### src/rtl/aer_pkg.sv
// rtl/aer_pkg.sv - shared types and constants for the AER input receiver
package aer_pkg;

    typedef enum logic {
        IDLE   = 1'b0,
        ACK_HI = 1'b1
    } aer_in_state_t;

    localparam int DROP_CNT_W = 8;

endpackage

### src/rtl/aer_evt_fifo.sv
// rtl/aer_evt_fifo.sv - synchronous show-ahead event FIFO with occupancy count
module aer_evt_fifo #(
    parameter int DEPTH = 4,
    parameter int AW    = $clog2(DEPTH),
    parameter int W     = 4
) (
    input  logic          CLK,
    input  logic          RST,
    input  logic          push,
    input  logic [W-1:0]  push_data,
    input  logic          pop,
    output logic [W-1:0]  head_data,
    output logic          empty,
    output logic          full,
    output logic [AW:0]   count
);

    localparam logic [AW:0] FULL_CNT = (AW+1)'(DEPTH);

    logic [W-1:0]  mem [DEPTH];
    logic [AW-1:0] wr_ptr;
    logic [AW-1:0] rd_ptr;
    logic          push_en;
    logic          pop_en;

    // Writes into a full FIFO and reads from an empty one are ignored.
    assign push_en   = push && !full;
    assign pop_en    = pop && !empty;
    assign empty     = (count == '0);
    assign full      = (count == FULL_CNT);
    assign head_data = mem[rd_ptr];

    // Storage, pointers (power-of-two depth wraps naturally) and occupancy.
    always_ff @(posedge CLK or posedge RST) begin
        if (RST) begin
            for (int i = 0; i < DEPTH; i++) begin
                mem[i] <= '0;
            end
            wr_ptr <= '0;
            rd_ptr <= '0;
            count  <= '0;
        end else begin
            if (push_en) begin
                mem[wr_ptr] <= push_data;
                wr_ptr      <= wr_ptr + 1'b1;
            end
            if (pop_en) begin
                rd_ptr <= rd_ptr + 1'b1;
            end
            case ({push_en, pop_en})
                2'b10:   count <= count + 1'b1;
                2'b01:   count <= count - 1'b1;
                default: count <= count;
            endcase
        end
    end

endmodule

### src/rtl/aer_in_dec.sv
// rtl/aer_in_dec.sv - AER 4-phase receiver with event FIFO; option AERIN_ADDR_CHECK_EN drops out-of-range addresses
module aer_in_dec
    import aer_pkg::*;
#(
    parameter int IMAGE_SIZE      = 5,
    parameter int IMAGE_SIZE_BITS = $clog2(IMAGE_SIZE),
    parameter int FIFO_DEPTH      = 4,
    parameter int FIFO_AW         = $clog2(FIFO_DEPTH)
) (
    input  logic                     CLK,
    input  logic                     RST,
    input  logic [IMAGE_SIZE_BITS:0] AERIN_ADDR,
    input  logic                     AERIN_REQ,
    output logic                     AERIN_ACK,
    output logic [IMAGE_SIZE_BITS:0] EVT_ADDR,
    output logic                     EVT_VALID,
    input  logic                     EVT_READY,
    output logic [FIFO_AW:0]         FIFO_COUNT
`ifdef AERIN_ADDR_CHECK_EN
    ,
    output logic [DROP_CNT_W-1:0]    DROP_CNT
`endif
);

    // Reject configurations the FIFO pointer arithmetic and address width cannot represent.
    if (FIFO_DEPTH < 2 || (FIFO_DEPTH & (FIFO_DEPTH - 1)) != 0 ||
        IMAGE_SIZE < 1 || IMAGE_SIZE > (1 << (IMAGE_SIZE_BITS + 1))) begin : g_param_err
        $error("aer_in_dec: unsupported IMAGE_SIZE/FIFO_DEPTH combination");
    end

    aer_in_state_t state;
    aer_in_state_t state_nxt;
    logic          ack_nxt;
    logic          req_s1;
    logic          req_s;
    logic          push;
    logic          fifo_empty;
    logic          fifo_full;
    logic          drop_inc;
    logic          addr_ok;

`ifdef AERIN_ADDR_CHECK_EN
    localparam logic [IMAGE_SIZE_BITS:0] ADDR_LIMIT = (IMAGE_SIZE_BITS+1)'(IMAGE_SIZE);
    assign addr_ok = (AERIN_ADDR < ADDR_LIMIT);
`else
    assign addr_ok = 1'b1;
`endif

    // Two-flop synchronizer for the asynchronous request; ADDR is already settled by the time req_s rises.
    always_ff @(posedge CLK or posedge RST) begin
        if (RST) begin
            req_s1 <= 1'b0;
            req_s  <= 1'b0;
        end else begin
            req_s1 <= AERIN_REQ;
            req_s  <= req_s1;
        end
    end

    // Handshake state and registered acknowledge.
    always_ff @(posedge CLK or posedge RST) begin
        if (RST) begin
            state     <= IDLE;
            AERIN_ACK <= 1'b0;
        end else begin
            state     <= state_nxt;
            AERIN_ACK <= ack_nxt;
        end
    end

    // One capture per handshake; a full FIFO holds ACK low, a rejected address is acknowledged without a push.
    always_comb begin
        state_nxt = state;
        ack_nxt   = AERIN_ACK;
        push      = 1'b0;
        drop_inc  = 1'b0;
        case (state)
            IDLE: begin
                ack_nxt = 1'b0;
                if (req_s) begin
                    if (!addr_ok) begin
                        drop_inc  = 1'b1;
                        ack_nxt   = 1'b1;
                        state_nxt = ACK_HI;
                    end else if (!fifo_full) begin
                        push      = 1'b1;
                        ack_nxt   = 1'b1;
                        state_nxt = ACK_HI;
                    end
                end
            end
            ACK_HI: begin
                ack_nxt = 1'b1;
                if (!req_s) begin
                    ack_nxt   = 1'b0;
                    state_nxt = IDLE;
                end
            end
            default: begin
                ack_nxt   = 1'b0;
                state_nxt = IDLE;
            end
        endcase
    end

`ifdef AERIN_ADDR_CHECK_EN
    // Count rejected events, holding at the maximum rather than wrapping.
    always_ff @(posedge CLK or posedge RST) begin
        if (RST) begin
            DROP_CNT <= '0;
        end else if (drop_inc && DROP_CNT != '1) begin
            DROP_CNT <= DROP_CNT + 1'b1;
        end
    end
`endif

    aer_evt_fifo #(
        .DEPTH (FIFO_DEPTH),
        .AW    (FIFO_AW),
        .W     (IMAGE_SIZE_BITS + 1)
    ) u_fifo (
        .CLK       (CLK),
        .RST       (RST),
        .push      (push),
        .push_data (AERIN_ADDR),
        .pop       (EVT_READY),
        .head_data (EVT_ADDR),
        .empty     (fifo_empty),
        .full      (fifo_full),
        .count     (FIFO_COUNT)
    );

    assign EVT_VALID = !fifo_empty;

`ifndef AERIN_ADDR_CHECK_EN
    logic unused_drop;
    assign unused_drop = drop_inc;
`endif

endmodule

### config.mk
export PLATFORM = ihp-sg13g2
export DESIGN_NAME = aer_in_dec
export DESIGN_NICKNAME = d
export VERILOG_FILES = /design/src/rtl/aer_pkg.sv /design/src/rtl/aer_evt_fifo.sv /design/src/rtl/aer_in_dec.sv
export SDC_FILE = /design/constraint.sdc
export NUM_CORES = 1
export LEC_CHECK = 0
export BUFFER_PORTS_ARGS = -buffer_cell sg13g2_buf_4
export CAP_MARGIN = 20
export CORE_UTILIZATION = 40
export CTS_CLUSTER_DIAMETER = 150
export DETAILED_ROUTE_END_ITERATION = 16
export HOLD_SLACK_MARGIN = 0.06
export PLACE_DENSITY_LB_ADDON = 0.15
export SYNTH_ARGS = -nofsm -noshare
export SYNTH_HDL_FRONTEND = slang
export SYNTH_HIERARCHICAL = 1
export SYNTH_SLANG_ARGS = --single-unit
### constraint.sdc
create_clock -name CLK -period 3 [get_ports CLK]
set_input_delay 0.45 -clock CLK [delete_from_list [all_inputs] [get_ports CLK]]
set_output_delay 0.45 -clock CLK [all_outputs]
set_load 0.005 [all_outputs]
### ihp-sg13g2_excerpts/config.mk
# From ihp-sg13g2/config.mk (excerpt)
# The design's config.mk overrides what is set with ?=.
export DONT_USE_CELLS += \
sg13g2_lgcp_1 \
sg13g2_sighold \
sg13g2_slgcp_1 \
sg13g2_dfrbp_2
export IO_PLACER_V ?= Metal2
export IO_PLACER_H ?= Metal3
export MIN_ROUTING_LAYER    ?= Metal2
export MAX_ROUTING_LAYER    ?= Metal5
### ihp-sg13g2_excerpts/tech.lef
# From ihp-sg13g2/lef/sg13g2_tech.lef (excerpt)
LAYER Metal1
  TYPE ROUTING ;
  DIRECTION HORIZONTAL ;
  PITCH 0.42 ;
  WIDTH 0.16 ;
END Metal1
LAYER Metal2
  TYPE ROUTING ;
  DIRECTION VERTICAL ;
  PITCH 0.48 ;
  WIDTH 0.20 ;
END Metal2
LAYER Metal3
  TYPE ROUTING ;
  DIRECTION HORIZONTAL ;
  PITCH 0.42 ;
  WIDTH 0.20 ;
END Metal3
LAYER Metal4
  TYPE ROUTING ;
  DIRECTION VERTICAL ;
  PITCH 0.48 ;
  WIDTH 0.20 ;
END Metal4
LAYER Metal5
  TYPE ROUTING ;
  DIRECTION HORIZONTAL ;
  PITCH 0.42 ;
  WIDTH 0.20 ;
END Metal5
# From ihp-sg13g2/lef/sg13g2_stdcell.lef (excerpt)
SITE CoreSite
  CLASS CORE ;
  SIZE 0.48 BY 3.78 ;
END CoreSite
### ihp-sg13g2_excerpts/setRC.tcl
# From ihp-sg13g2/setRC.tcl (excerpt)
# kohm/um and pF/um, for estimates until the routed wires are extracted.
set_layer_rc -layer Metal2 -resistance 2.53519E-03 -capacitance 1.69121E-04
set_layer_rc -layer Metal3 -resistance 1.54329E-03 -capacitance 1.82832E-04
set_layer_rc -layer Metal4 -resistance 6.31424E-04 -capacitance 1.66454E-04
set_layer_rc -layer Metal5 -resistance 6.84051E-04 -capacitance 8.57431E-05
set_wire_rc -signal -resistance 2.07259E-03 -capacitance 1.73072E-04
set_wire_rc -clock -resistance 2.48603E-03 -capacitance 1.44812E-04
### ihp-sg13g2_excerpts/cells.lib
/* Parts of the Liberty data used for synthesis and timing (excerpt, values as in the source).
   Cells: for some kinds of gate, the type with the most instances after synthesis (run 1). It also
   covers part of the worst setup path after layout (run 1). Some of that path's arcs have their
   delay table, with only the index points near the path's slews and loads. Where several tables fit
   an arc's edges, the slowest sets its delay; tables that set no delay on this path are left out.
   Everything else is left out. */
/* ihp-sg13g2/lib/sg13g2_stdcell_typ_1p20V_25C.lib */
library (sg13g2_stdcell_typ_1p20V_25C) {
  delay_model : table_lookup;
  capacitive_load_unit (1,pf);
  leakage_power_unit : "1pW";
  time_unit : "1ns";
  voltage_unit : "1V";
  nom_temperature : 25;
  nom_voltage : 1.2;
  operating_conditions (sg13g2_stdcell_typ_1p20V_25C) {
    process : 1;
    temperature : 25;
    voltage : 1.2;
  }
  lu_table_template (TIMING_DELAY_7x7ds1) {
    variable_1 : input_net_transition;
    variable_2 : total_output_net_capacitance;
  }
  cell (sg13g2_buf_1) {
    area : 7.2576;
    pin (X) {
      direction : "output";
      function : "A";
      max_capacitance : 0.3;
      timing () {
        related_pin : "A";
        timing_sense : positive_unate;
        timing_type : combinational;
        cell_rise (TIMING_DELAY_7x7ds1) {
          index_1 ("0.0186, 0.0966");
          index_2 ("0.0234, 0.039, 0.0648");
          values ( \
            "0.115315, 0.158891, 0.230819", \
            "0.149228, 0.192875, 0.26469" \
          );
        }
      }
    }
    pin (A) {
      direction : "input";
      capacitance : 0.00226339;
    }
  }
  cell (sg13g2_dfrbpq_1) {
    area : 48.9888;
    cell_leakage_power : 510.516;
    pin (Q) {
      direction : "output";
      function : "IQ";
      max_capacitance : 0.3;
      timing () {
        related_pin : "CLK";
        timing_sense : non_unate;
        timing_type : rising_edge;
        cell_fall (TIMING_DELAY_7x7ds1) {
          index_1 ("0.0186, 0.0966");
          index_2 ("0.0234, 0.039");
          values ( \
            "0.209118, 0.243731", \
            "0.246853, 0.281603" \
          );
        }
      }
    }
    pin (CLK) {
      direction : "input";
      capacitance : 0.00276968;
    }
    pin (D) {
      direction : "input";
      capacitance : 0.00141962;
    }
    pin (RESET_B) {
      direction : "input";
      capacitance : 0.00508666;
    }
    ff (IQ,IQN) {
      clear : "RESET_B'";
      clocked_on : "CLK";
      next_state : "D";
    }
  }
  cell (sg13g2_inv_1) {
    area : 5.4432;
    cell_leakage_power : 63.0032;
    pin (Y) {
      direction : "output";
      function : "!(A)";
      max_capacitance : 0.3;
    }
    pin (A) {
      direction : "input";
      capacitance : 0.00286745;
    }
  }
  cell (sg13g2_mux2_1) {
    area : 18.144;
    cell_leakage_power : 246.339;
    pin (X) {
      direction : "output";
      function : "(!S*A0)+(S*A1)";
      max_capacitance : 0.3;
      timing () {
        related_pin : "S";
        timing_sense : negative_unate;
        timing_type : combinational;
        when : "(A0 * !A1)";
        cell_rise (TIMING_DELAY_7x7ds1) {
          index_1 ("0.174, 0.3294");
          index_2 ("0.001, 0.0234");
          values ( \
            "0.169573, 0.238893", \
            "0.198968, 0.268352" \
          );
        }
      }
    }
    pin (A0) {
      direction : "input";
      capacitance : 0.00278055;
    }
    pin (A1) {
      direction : "input";
      capacitance : 0.00288461;
    }
    pin (S) {
      direction : "input";
      capacitance : 0.00505031;
    }
  }
  cell (sg13g2_nand3_1) {
    area : 9.072;
    pin (Y) {
      direction : "output";
      function : "!(A*B*C)";
      max_capacitance : 0.3;
      timing () {
        related_pin : "C";
        timing_sense : negative_unate;
        timing_type : combinational;
        cell_fall (TIMING_DELAY_7x7ds1) {
          index_1 ("0.0186, 0.0966");
          index_2 ("0.0234, 0.039");
          values ( \
            "0.192513, 0.285443", \
            "0.223763, 0.317191" \
          );
        }
      }
    }
    pin (A) {
      direction : "input";
      capacitance : 0.00287977;
    }
    pin (B) {
      direction : "input";
      capacitance : 0.00300949;
    }
    pin (C) {
      direction : "input";
      capacitance : 0.00297917;
    }
  }
  cell (sg13g2_nor2b_2) {
    area : 12.7008;
    pin (Y) {
      direction : "output";
      function : "!(A+!B_N)";
      max_capacitance : 0.6;
      timing () {
        related_pin : "B_N";
        timing_sense : positive_unate;
        timing_type : combinational;
        cell_rise (TIMING_DELAY_7x7ds1) {
          index_1 ("0.0186, 0.0966, 0.174");
          index_2 ("0.001, 0.0468, 0.078");
          values ( \
            "0.0785573, 0.213982, 0.30378", \
            "0.116584, 0.252127, 0.34221", \
            "0.14183, 0.278166, 0.368214" \
          );
        }
      }
    }
    pin (A) {
      direction : "input";
      capacitance : 0.00567165;
    }
    pin (B_N) {
      direction : "input";
      capacitance : 0.00268047;
    }
  }
  cell (sg13g2_xnor2_1) {
    area : 14.5152;
    cell_leakage_power : 194.767;
    pin (Y) {
      direction : "output";
      function : "!(A^B)";
      max_capacitance : 0.3;
    }
    pin (A) {
      direction : "input";
      capacitance : 0.00562179;
    }
    pin (B) {
      direction : "input";
      capacitance : 0.00508831;
    }
  }
}
After elaboration in Yosys (flattened, before gate mapping)

Index checks and enable logic that the tools add are counted.

Memories: 0
ROM bits: 0
RAM bits: 0
Latch bits: 0
Logic and storage cells: 42
Flip-flop bits (word level): 26
Input bits: 8
Output and inout port bits: 9

Multipliers: 0
Equality and inequality tests: 3
Div/mod/pow operators: 0
$add $sub $neg: 4
Shift operators: 0
Bitwise logic cells: 3
Magnitude comparators: 3
Multiplexer cells: 12
Reductions and logical operators: 7

Operators with widths:

| operator                                                                     | number |
|---|---|
| 16-bit bitwise mux                                                           | 1 |
| 4-bit two-way mux                                                            | 3 |
| 4-bit binary-select mux with 2-bit select                                    | 1 |
| 4-bit demux with 2-bit select                                                | 1 |
| 3-bit >= comparator, second input constant                                   | 2 |
| 2-bit NOT with 3-bit output                                                  | 2 |
| 3-bit one-hot mux with 2 select lines                                        | 1 |
| 2-bit by 1-bit adder with 2-bit output, second input constant                | 2 |
| 1-bit two-way mux                                                            | 4 |
| 3-bit by 1-bit adder with 3-bit output, second input constant                | 1 |
| 3-bit equality test, second input constant                                   | 1 |
| 1-bit logical AND                                                            | 3 |
| 3-bit logical NOT                                                            | 1 |
| 3-bit by 1-bit less-than comparator with 1-bit output, second input constant | 1 |
| 3-bit by 1-bit subtractor with 3-bit output, second input constant           | 1 |
| 2-bit by 1-bit equality test with 1-bit output, second input constant        | 1 |
| 2-bit equality test, second input constant                                   | 1 |
| 1-bit logical NOT                                                            | 2 |
| 1-bit one-hot mux with 2 select lines                                        | 1 |
| 2-bit nonzero test                                                           | 1 |
| 1-bit NOT                                                                    | 1 |

Longest topological paths before layout

Gate-level depths: netlist (run 1).

Depth in word-level cells: 7
Depth in mapped cells: 9
Mapped depth without buffers: 8

Hierarchy

Netlist (run 1), hierarchy kept.

By module, submodules not included:

| module       | seq. area each (sq um) | area each (sq um) | times used | cells an instance |
|---|---|---|---|---|
| aer_evt_fifo | 1126.7                 | 2024.9            | 1          | 87 |
| aer_in_dec   | 147.0                  | 199.6             | 1          | 9 |

Worst setup path before layout (run 1)

No wires, ideal clock.

Path kind: register to register
From: register u_fifo.count[1]
To: register u_fifo/mem[4] in the netlist's numbering
Library setup time: 0.122 ns
Setup slack: 1.807 ns
Required time: 2.878 ns
Cell stages (with the launch flop): 10
Clock period less this slack: 1.193 ns
Buffers on the path: 2
Data arrival time: 1.071 ns
Cells stage by stage: dfrbpq_1 -> nor2_1 -> nand2_2 -> inv_2 -> nor3_2 -> buf_8 -> nor2b_2 -> and3_1 -> buf_2 -> mux2_1

Cells in the longest elaborated chain, start to end: 5
Elaborated cells between the ends (all ways): 6
Classes of those cells: eq/ne (1); mux (3); reduce/logical (2)

RTL lines:

| what                            | line               | source |
|---|---|---|
| from (decl)                     | aer_evt_fifo.sv:15 | `output logic [AW:0] count` |
| from (signal assigned)          | aer_evt_fifo.sv:51 | `2'b10: count <= count + 1'b1;` |
| from (signal assigned)          | aer_evt_fifo.sv:52 | `2'b01: count <= count - 1'b1;` |
| from (signal assigned)          | aer_evt_fifo.sv:53 | `default: count <= count;` |
| 3-bit equality test             | aer_evt_fifo.sv:30 | `assign full = (count == FULL_CNT);` |
| net fifo_full                   | aer_in_dec.sv:38   | `logic fifo_full;` |
| 1-bit two-way mux               | aer_in_dec.sv:85   | `end else if (!fifo_full) begin` |
| 1-bit two-way mux               | aer_in_dec.sv:80   | `if (req_s) begin` |
| 1-bit two-way mux               | aer_in_dec.sv:77   | `case (state)` |
| net push                        | aer_in_dec.sv:36   | `logic push;` |
| 1-bit logical AND               | aer_evt_fifo.sv:27 | `assign push_en = push && !full;` |
| to (signal, indexed assignment) | aer_evt_fifo.sv:44 | `mem[wr_ptr] <= push_data;` |
| to (decl)                       | aer_evt_fifo.sv:20 | `logic [W-1:0] mem [DEPTH];` |

The timed path passes the listed nets, and every way through them passes these cells.
A chain may end at the register's enable or synchronous reset.

Final worst setup path (run 1)

From: register u_fifo.count[2]
To: register u_fifo/mem[14] in the netlist's numbering

The elaborated chain is that of the path after synthesis.

The excerpt's cells in the synthesized netlist (run 1)

Cells by type:

| cell             | number | total area (sq um) |
|---|---|---|
| dfrbpq_1         | 26     | 1273.7 |
| mux2_1           | 16     | 290.3 |
| inv_1            | 5      | 27.2 |
| xnor2_1          | 4      | 58.1 |
| nand3_1          | 2      | 18.1 |
| nor2b_2          | 1      | 12.7 |
| buf_1            | 1      | 7.3 |
| other types (18) | 41     | 537.1 |
| all cells        | 96     | 2224.5 |

Cell delays on the worst setup path of the routed design (run 1)

Extracted parasitics: loads include the wires, and delays are computed at the effective capacitance, not at the whole load.

Path kind: register to register
Launch clock arrival: 0.1930 ns

Arc by arc:

| cell     | pins     | edges        | wire delay to the input (ns) | input slew (ns) | load (pF) | cell delay (ns) |
|---|---|---|---|---|---|---|
| dfrbpq_1 | CLK to Q | rise to fall | 0.0000                       | 0.0481          | 0.0389    | 0.2576 |
| nand2_2  | A to Y   | fall to rise | 0.0006                       | 0.1242          | 0.0210    | 0.0855 |
| inv_2    | A to Y   | rise to fall | 0.0002                       | 0.0691          | 0.0267    | 0.0692 |
| nor3_2   | C to Y   | fall to rise | 0.0001                       | 0.0558          | 0.0069    | 0.0846 |
| buf_1    | A to X   | rise to rise | 0.0000                       | 0.0829          | 0.0339    | 0.1725 |
| nor2b_2  | B_N to Y | rise to rise | 0.0001                       | 0.1437          | 0.0092    | 0.1562 |
| nand3_1  | C to Y   | rise to fall | 0.0000                       | 0.0603          | 0.0283    | 0.2380 |
| mux2_1   | S to X   | fall to rise | 0.0005                       | 0.2480          | 0.0039    | 0.1925 |

Data arrival time: 1.4506 ns
Required time: 3.0760 ns
Setup slack: 1.6254 ns

==> results of run 1 <==
flip-flops by register name, summed over array words and instances, names as in the netlist:
signal and cells:
req_s 1, req_s1 1, state 1, u_fifo/count 3, u_fifo/mem 16, u_fifo/rd_ptr 2
u_fifo/wr_ptr 2
worst max path at each step:
| stage | start | endpoint | slack (ns) | depth (start not counted) |
|---|---|---|---|---|
| after floorplan | u_fifo/count[1]$_DFFE_PP0P_ | u_fifo/mem[4]$_DFFE_PP0P_ | 1.81 | 9 |
| after global placement | u_fifo/count[2]$_DFFE_PP0P_ | u_fifo/mem[5]$_DFFE_PP0P_ | 1.71 | 7 |
| after detailed placement | u_fifo/count[2]$_DFFE_PP0P_ | u_fifo/mem[14]$_DFFE_PP0P_ | 1.62 | 7 |
| after CTS | u_fifo/count[2]$_DFFE_PP0P_ | u_fifo/mem[14]$_DFFE_PP0P_ | 1.60 | 7 |
| after global routing | u_fifo/count[2]$_DFFE_PP0P_ | u_fifo/mem[14]$_DFFE_PP0P_ | 1.52 | 7 |
| final | u_fifo/count[2]$_DFFE_PP0P_ | u_fifo/mem[14]$_DFFE_PP0P_ | 1.63 | 7 |
metrics by stage:
stage | hold slack [ns] | area (um^2) | std cells | setup WS [ns]
3_5_place_dp | 0.1888 | 2459 | 115 | 1.622
4_1_cts | 0.2021 | 2542 | 122 | 1.595
5_1_grt | 0.2105 | 2542 | 122 | 1.515
2_1_floorplan | 0.1836 | 2224 | 96 | 1.807
6_report | 0.1999 | 2542 | 122 | 1.625
3_3_place_gp | 0.1866 | 2459 | 115 | 1.708
metal layers:
metal   vias up  part of all wire (%)
Metal1      410                     -
Metal2      329                    54
Metal3        2                    45
Metal4        0                 0.064
Metal5        -                     0
cell type report:
type                       count  area (um^2)
clock buffer                   5        72.58
multi-input combinational     59        856.4
fill                         300         2767
clock inverter                 2        10.89
sequential                    26         1274
inverter                       7        45.36
timing repair buffer          23        283.0
power groups by stage:
stage          clock network (mW)  registers (mW)  logic [mW]
2_1_floorplan                   0           0.725       0.219
3_3_place_gp                    0           0.747       0.334
3_5_place_dp                    0           0.748       0.337
4_1_cts                     0.141           0.742       0.340
5_1_grt                     0.154           0.756       0.366
6_report                    0.136           0.741       0.333
cells in the final DEF, fill, tap and decap left out, types with 2 or more instances in the layout:
cell type	Yosys	routed
buf_1	1	7
nand2b_1	4	4
a21oi_1	3	3
nor3_2	3	3
nor2_1	4	4
nand2_1	4	4
nand3b_1	2	2
nand3_1	2	2
o21ai_1	4	4
buf_4	0	21
mux4_1	4	4
xnor2_1	4	4
inv_1	5	7
mux2_1	16	16
dfrbpq_1	26	26
nor3_1	3	3
logic make-up after synthesis:
logic type	Yosys count
buf+inv	11
xor+xnor	4
simple gates	26
mux	21
flops	26
compound gates	8
worst reg2reg max path: stages (launching register included):
cell	delay (ns)
dfrbpq_1	0.26
nand2_2	0.09
inv_2	0.07
nor3_2	0.08
buf_1	0.17
nor2b_2	0.16
nand3_1	0.24
mux2_1	0.19
==> key figures, run 1 <==
CTS
  – H-tree depth: 2
  – Worst-path clk slew: 0.05 ns
  – Clk buf depth: 2
  – Total CTS buffers: 5
  – CTS tree: built
  – Skew-Pair Late Insertion Delay: 0.19 ns
  – Hold_buf cts: 0
  – Post-CTS setup repair buffer count: 0
  – Sink Count: 26
  – CTS root buffer: buf_4
  – Post-CTS Resized: 0

Pwr
  – Total power draw: 1.211 mW
  – Sequential power share: 61.2%
  – Sw Ratio: 20.25%
  – P_leak: 188.6 nW
  – VDD IR max: 0.001949 V
  – P_int: 0.9655 mW
  – Psw: 0.2452 mW
  – PwrDens: 476.3 nW/um^2
  – Clock Power Share: 11.2%
  – Combinational power share: 27.5%

Yosys
  – Post-synthesis mux area share: 20.80%
  – Post-Syn Area: 2224 um^2
  – Yosys cell types: 25
  – Seq cells post-synth: 26
  – YS warnings: 4
  – Syn Area/Cell: 23.17 um^2
  – Top-count cell post-synth: dfrbpq_1
  – Post-synth top area cell: dfrbpq_1
  – Syn Nets: 104
  – XOR/XNOR Fraction of Synth Area: 2.610%
  – Post-synth top area share: 57.26%
  – Commonest cells in the netlist: dfrbpq_1 (26), mux2_1 (16), inv_1 (5)
  – Synth Flop Type: dfrbpq_1
  – Simple-Gate Fraction of Synth Area: 11.66%
  – Post-Synthesis Cells: 96
  – Area contributors post-synth: dfrbpq_1 (57%), mux2_1 (13%), mux4_1 (6.9%), xnor2_1 (2.6%), nor3_2 (2.2%)
  – Compound-cell area share of the yosys netlist: 3.426%
  – Largest family of logic cells by synthesized area: multiplexers
  – Seq/Total Area, Yosys: 57.26%

Timing
  – Post-layout minimum cycle time: 1.375 ns
  – Final worst path period share: 45.82%
  – Max-fanout violation count: 0
  – Max Fclk: 727.5 MHz
  – Sum Neg Setup Slack: 0 ns
  – Fin. Hold Viols: 0
  – Worst slew pin tran: 0.2677 ns
  – Max-slew violations: 0
  – # setup viols final: 0
  – Clk_skew: 0.002995 ns
  – RSZ-0062 raised after global routing: false
  – Slew headroom: 89.32%

Status
  – Outcome: complete, no violations

Critical path
  – Slowest stage cell, crit path: dfrbpq_1
  – Crit-path cells: nand2_2 -> inv_2 -> nor3_2 -> buf_1 -> nor2b_2 -> nand3_1 -> mux2_1
  – Crit path DAT: 1.45 ns
  – Reg2reg setup slack: 1.63 ns
  – Crit Path Category: reg -> reg
  – Slowest stage delay, CP: 0.26 ns
  – WP buf/inv: 2
  – Worst setup SP type: flop
  – Worst Path Max Fanout: 8
  – CP Capture Type: flop
  – CP top delay family: simple AND/OR/NAND/NOR gates
  – Worst R2R End: u_fifo/mem[14]$_DFFE_PP0P_
  – CP Data Required Time: 3.08 ns
  – R2R cell count: 7
  – R2R Path Start: u_fifo/count[2]$_DFFE_PP0P_

Global routing
  – Overall routing resource usage: 4.073%
  – Metal2 Track Usage GR: 9.831%
  – Grt ovf: 0
  – Initial antenna violation count: 0
  – Vias in the first global route: 855
  – First-pass GRT wire length: 5.299 mm
  – Largest net degree at the start of global routing: 9
  – Top Usage Layer GRT: Metal2
  – Metal4 GRT Util: 0%
  – Grt Metal3 use: 6.833%

Die
  – Starting Density: 41.90%
  – Die area: 12010 um^2
  – # Taps: 0
  – Ports: 17
  – Die W: 109.6 um
  – # rows: 19
  – Total core area: 5309 um^2
  – Chip height: 109.6 um

Hold path
  – HP Start: req_s1$_DFF_PP0_
  – HP Class: reg -> reg
  – Worst hold stages: 0
  – WHS Endpoint: req_s$_DFF_PP0_

Final layout
  – Layout cell share with drive strength beyond 1: 23.77%
  – Area grow syn2layout: 14.27%
  – N_diodes: 0
  – Final core utilization: 47.88%
  – Nets@finish: 130

Routing
  – WL Metal4: 2 um
  – Detailed Route Iter0 Violations: 35
  – DRC viols: 0
  – Metal3 wire len: 1.427 mm
  – Vias: 741
  – DRT antenna net count: 0
  – Routed WL per cell: 25.75 um
  – Routed Wire Length: 3.142 mm
  – Vias per cell: 6.074
  – WL Metal2: 1.711 mm
  – Drt pass-1 iters: 4

Placement
  – Dpl hpwl: 2.334 mm
  – RD Place Congestion: 0.4701
  – Port Buf Inserts: 16

Job
  – Max-cap violation count: 0
Note: power is estimated with default switching activity, not from simulation.
==> run 2, diff against run 1 <==
==> constraint.sdc (replaced) <==
create_clock -name CLK -period 1.2 [get_ports CLK]
set_input_delay 0.18 -clock CLK [delete_from_list [all_inputs] [get_ports CLK]]
set_output_delay 0.18 -clock CLK [all_outputs]
set_load 0.005 [all_outputs]
==> key figures, run 2 (same netlist as run 1, synthesis figures left out) <==
Critical path
  – CP Data Required Time: 1.02 ns
  – CP Capture Type: output port
  – Reg2reg setup slack: 0.13 ns
  – R2R cell count: 8
  – Worst Setup SP: u_fifo/rd_ptr[0]$_DFFE_PP0P_
  – Crit Path Category: reg -> out
  – Crit path DAT: 0.91 ns
  – Crit-path cells: mux4_1 -> buf_4
  – Slowest stage cell, crit path: dfrbpq_1
  – Worst Path Max Fanout: 6
  – R2R Path Start: u_fifo/count[1]$_DFFE_PP0P_
  – Worst R2R End: u_fifo/mem[13]$_DFFE_PP0P_
  – Slowest stage delay, CP: 0.34 ns
  – Worst setup SP type: flop

Routing
  – Vias: 784
  – Routed WL per cell: 25.07 um
  – WL Metal4: 0 um
  – Metal3 wire len: 1.457 mm
  – Vias per cell: 6.031
  – Detailed Route Iter0 Violations: 37
  – DRT antenna net count: 0
  – Routed Wire Length: 3.259 mm
  – WL Metal2: 1.802 mm
  – DRC viols: 0
  – Drt pass-1 iters: 3

Die
  – # rows: 19
  – # Taps: 0
  – Die area: 12010 um^2
  – Ports: 17
  – Chip height: 109.6 um
  – Starting Density: 41.90%
  – Total core area: 5309 um^2
  – Die W: 109.6 um

Timing
  – Final worst path period share: 90.49%
  – Fin. Hold Viols: 0
  – Max-slew violations: 0
  – # setup viols final: 0
  – Clk_skew: 0.006483 ns
  – Max Fclk: 921.0 MHz
  – RSZ-0062 raised after global routing: false
  – Post-layout minimum cycle time: 1.086 ns
  – Slew headroom: 89.83%
  – Worst slew pin tran: 0.2549 ns
  – Sum Neg Setup Slack: 0 ns
  – Max-fanout violation count: 0

Pwr
  – VDD IR max: 0.003953 V
  – P_leak: 185.0 nW
  – Total power draw: 3.052 mW
  – PwrDens: 1158 nW/um^2

CTS
  – Worst-path clk slew: 0.05 ns
  – CTS root buffer: buf_4
  – Clk buf depth: 2
  – Sink Count: 26
  – H-tree depth: 2
  – Skew-Pair Late Insertion Delay: 0.20 ns
  – Total CTS buffers: 5
  – CTS tree: built

Final layout
  – Most frequent cells in the layout: dfrbpq_1 (26), buf_4 (21), mux2_1 (16)
  – Commonest non-fill, non-tap cell in the layout: dfrbpq_1
  – FILL cells: 295
  – Top reg by flops: u_fifo/mem
  – Largest regs: u_fifo/mem x16, u_fifo/count x3
  – Layout cell share with drive strength beyond 1: 27.69%
  – Final cell count without fillers: 130
  – Nets@finish: 138
  – N_diodes: 0
  – Largest register FFs: 16
  – Area grow syn2layout: 18.52%

Global routing
  – Grt ovf: 0
  – Initial antenna violation count: 0
  – Largest net degree at the start of global routing: 9
  – Overall routing resource usage: 4.150%
  – Vias in the first global route: 863
  – First-pass GRT wire length: 5.436 mm

Hold path
  – WHS Endpoint: u_fifo/mem[8]$_DFFE_PP0P_
  – HP Start: AERIN_ADDR[0]
  – HP Class: in -> reg
  – Worst hold stages: 2

Status
  – Outcome: complete, no violations

Placement
  – Port Buf Inserts: 16
  – Placed Instances: 118
  – Dpl hpwl: 2.440 mm
  – RD Place Congestion: 0.4693

Job
  – Max-cap violation count: 0
-- run 2: changes by cell type in the layout (fill, tap and decap cells not counted), sizes merged --
| cell | before | now |
|---|---|---|
| buf | 28 | 35 |
| dlygate4sd3 | 0 | 1 |
-- run 2: cell type report --
cell class / instances / area [um^2] / share of cell area [%]
flip-flops and latches: 26 / 1274 / 48.31
multi-input cells: 59 / 856.4 / 32.48
repair buffers: 31 / 377.4 / 14.32
clock buffers: 5 / 72.58 / 2.753
inverters: 7 / 45.36 / 1.721
clock inverters: 2 / 10.89 / 0.4129
-- run 2: critical path, delay by kind of cell (launching register included) --
kind | cells | cell delay, ns
buffers and inverters | 1 | 0.08
DFF | 1 | 0.34
muxes | 1 | 0.29
-- run 2: power breakdown --
| group | internal, mW | total (mW) | switching (mW) |
|---|---|---|---|
| Sequential | 1.67 | 1.85 | 0.174 |
| Clock | 0.159 | 0.343 | 0.184 |
| Combinational | 0.602 | 0.863 | 0.260 |
-- run 2: how the worst max path moves through the flow --
stage | endpoint | depth (start not counted)
4_1_cts | u_fifo/count[2]$_DFFE_PP0P_ | 8
5_1_grt | u_fifo/mem[13]$_DFFE_PP0P_ | 8
3_3_place_gp | u_fifo/mem[1]$_DFFE_PP0P_ | 7
2_1_floorplan | u_fifo/mem[4]$_DFFE_PP0P_ | 9
6_report | EVT_ADDR[3] | 2
3_5_place_dp | u_fifo/count[2]$_DFFE_PP0P_ | 8
-- run 2: metal layers --
layer / vias to the layer above / global-route usage, % / share of wire (%)
Metal1: 425 / - / -
Metal2: 359 / 10.79 / 55
Metal3: 0 / 6.387 / 45
Metal4: 0 / 0 / 0
Metal5: - / 0 / 0
-- run 2: metrics by stage --
stage	setup slack [ns]	util [%]	hold slack (ns)	cell area, um^2
floorplan	0.007477	-	0.1836	2224
global placement	0.1219	46.79	0.1881	2484
detailed placement	0.04422	46.79	0.1899	2484
CTS	0.06037	48.36	0.06164	2567
finish	0.1142	49.66	0.1850	2636
global route	0.005631	49.66	0.1732	2636
-- run 2: what timing repair did --
action,CTS,global route
hold endpoints to repair,0,1
resized for setup,0,2
setup endpoints to repair,0,8
setup buffers,0,4
hold buffers,0,1
==> run 3, diff against run 2 <==
--- a/config.mk
+++ b/config.mk
@@ -5,6 +5,7 @@
 export SDC_FILE = /design/constraint.sdc
 export NUM_CORES = 1
 export LEC_CHECK = 0
+export ABC_AREA = 1
 export BUFFER_PORTS_ARGS = -buffer_cell sg13g2_buf_4
 export CAP_MARGIN = 20
 export CORE_UTILIZATION = 40
==> key figures, run 3 <==
Critical path
  – Worst Setup SP: u_fifo/rd_ptr[0]$_DFFE_PP0P_
  – Crit path DAT: 0.93 ns
  – R2R cell count: 9
  – Worst Path Max Fanout: 5
  – Worst R2R End: u_fifo/mem[6]$_DFFE_PP0P_
  – Reg2reg setup slack: 0.10 ns
  – Crit Path Category: reg -> out
  – R2R Path Start: u_fifo/count[1]$_DFFE_PP0P_
  – CP Capture Type: output port
  – Worst setup SP type: flop
  – CP Data Required Time: 1.02 ns

Final layout
  – Commonest non-fill, non-tap cell in the layout: nand2_1
  – N_diodes: 0
  – Top reg by flops: u_fifo/mem
  – Largest register FFs: 16
  – Largest regs: u_fifo/mem x16, u_fifo/count x3
  – Area grow syn2layout: 17.97%
  – Most frequent cells in the layout: nand2_1 (31), dfrbpq_1 (25), buf_4 (22)
  – Layout cell share with drive strength beyond 1: 22.02%
  – Nets@finish: 176

Timing
  – Max-fanout violation count: 0
  – Slew headroom: 90.69%
  – Final worst path period share: 92.26%
  – Max-slew violations: 0
  – Fin. Hold Viols: 0
  – Post-layout minimum cycle time: 1.107 ns
  – RSZ-0062 raised after global routing: false
  – # setup viols final: 0
  – Worst slew pin tran: 0.2334 ns
  – Sum Neg Setup Slack: 0 ns
  – Max Fclk: 903.2 MHz
  – Clk_skew: 0.003788 ns

Routing
  – Vias per cell: 5.577
  – Routed Wire Length: 3.504 mm
  – DRT antenna net count: 0
  – DRC viols: 0
  – Routed WL per cell: 20.86 um
  – Drt pass-1 iters: 4
  – Detailed Route Iter0 Violations: 27
  – Vias: 937

CTS
  – CTS root buffer: buf_4
  – Sink Count: 26
  – Worst-path clk slew: 0.05 ns
  – CTS tree: built
  – H-tree depth: 2
  – Skew-Pair Late Insertion Delay: 0.19 ns
  – Clk buf depth: 2
  – Total CTS buffers: 5

Status
  – Outcome: complete, no violations

Hold path
  – Worst hold stages: 3
  – WHS Endpoint: u_fifo/rd_ptr[0]$_DFFE_PP0P_
  – HP Start: EVT_READY
  – HP Class: in -> reg

Yosys
  – Compound-cell area share of the yosys netlist: 13.45%
  – Area contributors post-synth: dfrbpq_1 (58%), nand2_1 (10%), o21ai_1 (7.0%), a21oi_1 (4.5%), inv_1 (4.2%)
  – Yosys cell types: 17
  – Post-synth top area cell: dfrbpq_1
  – Syn Nets: 143
  – Post-Syn Area: 2212 um^2
  – XOR/XNOR Fraction of Synth Area: 3.938%
  – Syn Area/Cell: 16.38 um^2
  – Largest family of logic cells by synthesized area: simple AND/OR/NAND/NOR gates
  – YS warnings: 4
  – Post-Synthesis Cells: 135
  – Post-synthesis mux area share: 0%
  – Synth Flop Type: dfrbpq_1
  – Simple-Gate Fraction of Synth Area: 18.46%
  – Top-count cell post-synth: nand2_1
  – Seq cells post-synth: 26
  – Commonest cells in the netlist: nand2_1 (31), dfrbpq_1 (26), inv_1 (17), o21ai_1 (17), a21oi_1 (11)
  – Seq/Total Area, Yosys: 57.59%
  – Post-synth top area share: 57.59%

Global routing
  – Overall routing resource usage: 4.366%
  – Grt ovf: 0
  – Vias in the first global route: 1014
  – Initial antenna violation count: 0
  – First-pass GRT wire length: 5.824 mm
  – Largest net degree at the start of global routing: 9

Placement
  – Port Buf Inserts: 16
  – Dpl hpwl: 2.683 mm
  – RD Place Congestion: 0.4709

Pwr
  – Total power draw: 3.172 mW
  – PwrDens: 1216 nW/um^2
  – P_leak: 178.6 nW
  – VDD IR max: 0.009044 V

Job
  – Max-cap violation count: 0

Die
  – # Taps: 0
  – Chip height: 109.4 um
  – Ports: 17
  – Starting Density: 41.66%
  – Die area: 11960 um^2
  – Total core area: 5309 um^2
  – # rows: 19
  – Die W: 109.4 um
==> run 3: worst max-delay path by stage <==
stage,cells after the start,to,slack (ns)
global route,5,EVT_ADDR[0],0.0005
CTS,9,u_fifo/mem[6]$_DFFE_PP0P_,0.008
floorplan,9,u_fifo/mem[12]$_DFFE_PP0P_,0.15
detailed placement,9,u_fifo/mem[6]$_DFFE_PP0P_,0.04
global placement,9,u_fifo/mem[6]$_DFFE_PP0P_,0.08
finish,5,EVT_ADDR[1],0.09
==> run 3: layout make-up <==
type | instances | area (um^2)
clock buffer | 5 | 72.58
fill | 330 | 2700
sequential | 26 | 1276
inverter | 19 | 107.1
clock inverter | 2 | 10.89
timing repair buffer | 29 | 344.7
multi-input combinational | 87 | 798.3
==> run 3: power breakdown <==
part           internal [mW]  switching (mW)  total [mW]
registers               1.72           0.163        1.88
logic                  0.471           0.473       0.944
clock network          0.159           0.189       0.348
==> run 3: cell families after synthesis <==
family,Yosys count
XOR/XNOR,6
AO/OA/AOI/OAI,32
buffers and inverters,22
AND/OR/NAND/NOR,49
flip-flops,26
==> run 3: repair_timing <==
item,CTS,global route
setup buffers,0,3
hold endpoints to repair,0,1
resized for setup,0,3
endpoints found under the setup margin,0,16
hold buffers,0,1
==> run 3: critical path, stage by stage (launching register included) <==
cell      delay [ns]
dfrbpq_1        0.21
inv_1           0.09
buf_1           0.15
nand2_1         0.08
a22oi_1         0.10
buf_4           0.11
==> run 3: metrics by stage <==
| step | hold slack [ns] | setup WS [ns] | utilization (%) | instance area (um^2) | cells |
|---|---|---|---|---|---|
| after floorplan | 0.1836 | 0.1480 | - | 2212 | 135 |
| after CTS | 0.06388 | 0.007953 | 48.19 | 2558 | 164 |
| after detailed placement | 0.1879 | 0.03625 | 46.62 | 2475 | 157 |
| final | 0.1959 | 0.09288 | 49.15 | 2609 | 168 |
| after global routing | 0.2043 | 0.0004547 | 49.15 | 2609 | 168 |
| after global placement | 0.1852 | 0.07846 | 46.62 | 2475 | 157 |
==> run 3: metal layers <==
layer   global-route usage (%)  share of wire [%]  vias up  wire length, um
Metal4                       0               0.74        0               26
Metal3                   7.784                 47        5             1658
Metal2                   9.927                 52      415             1818
Metal1                       -                  -      517                -
Metal5                       0                  0        -                0
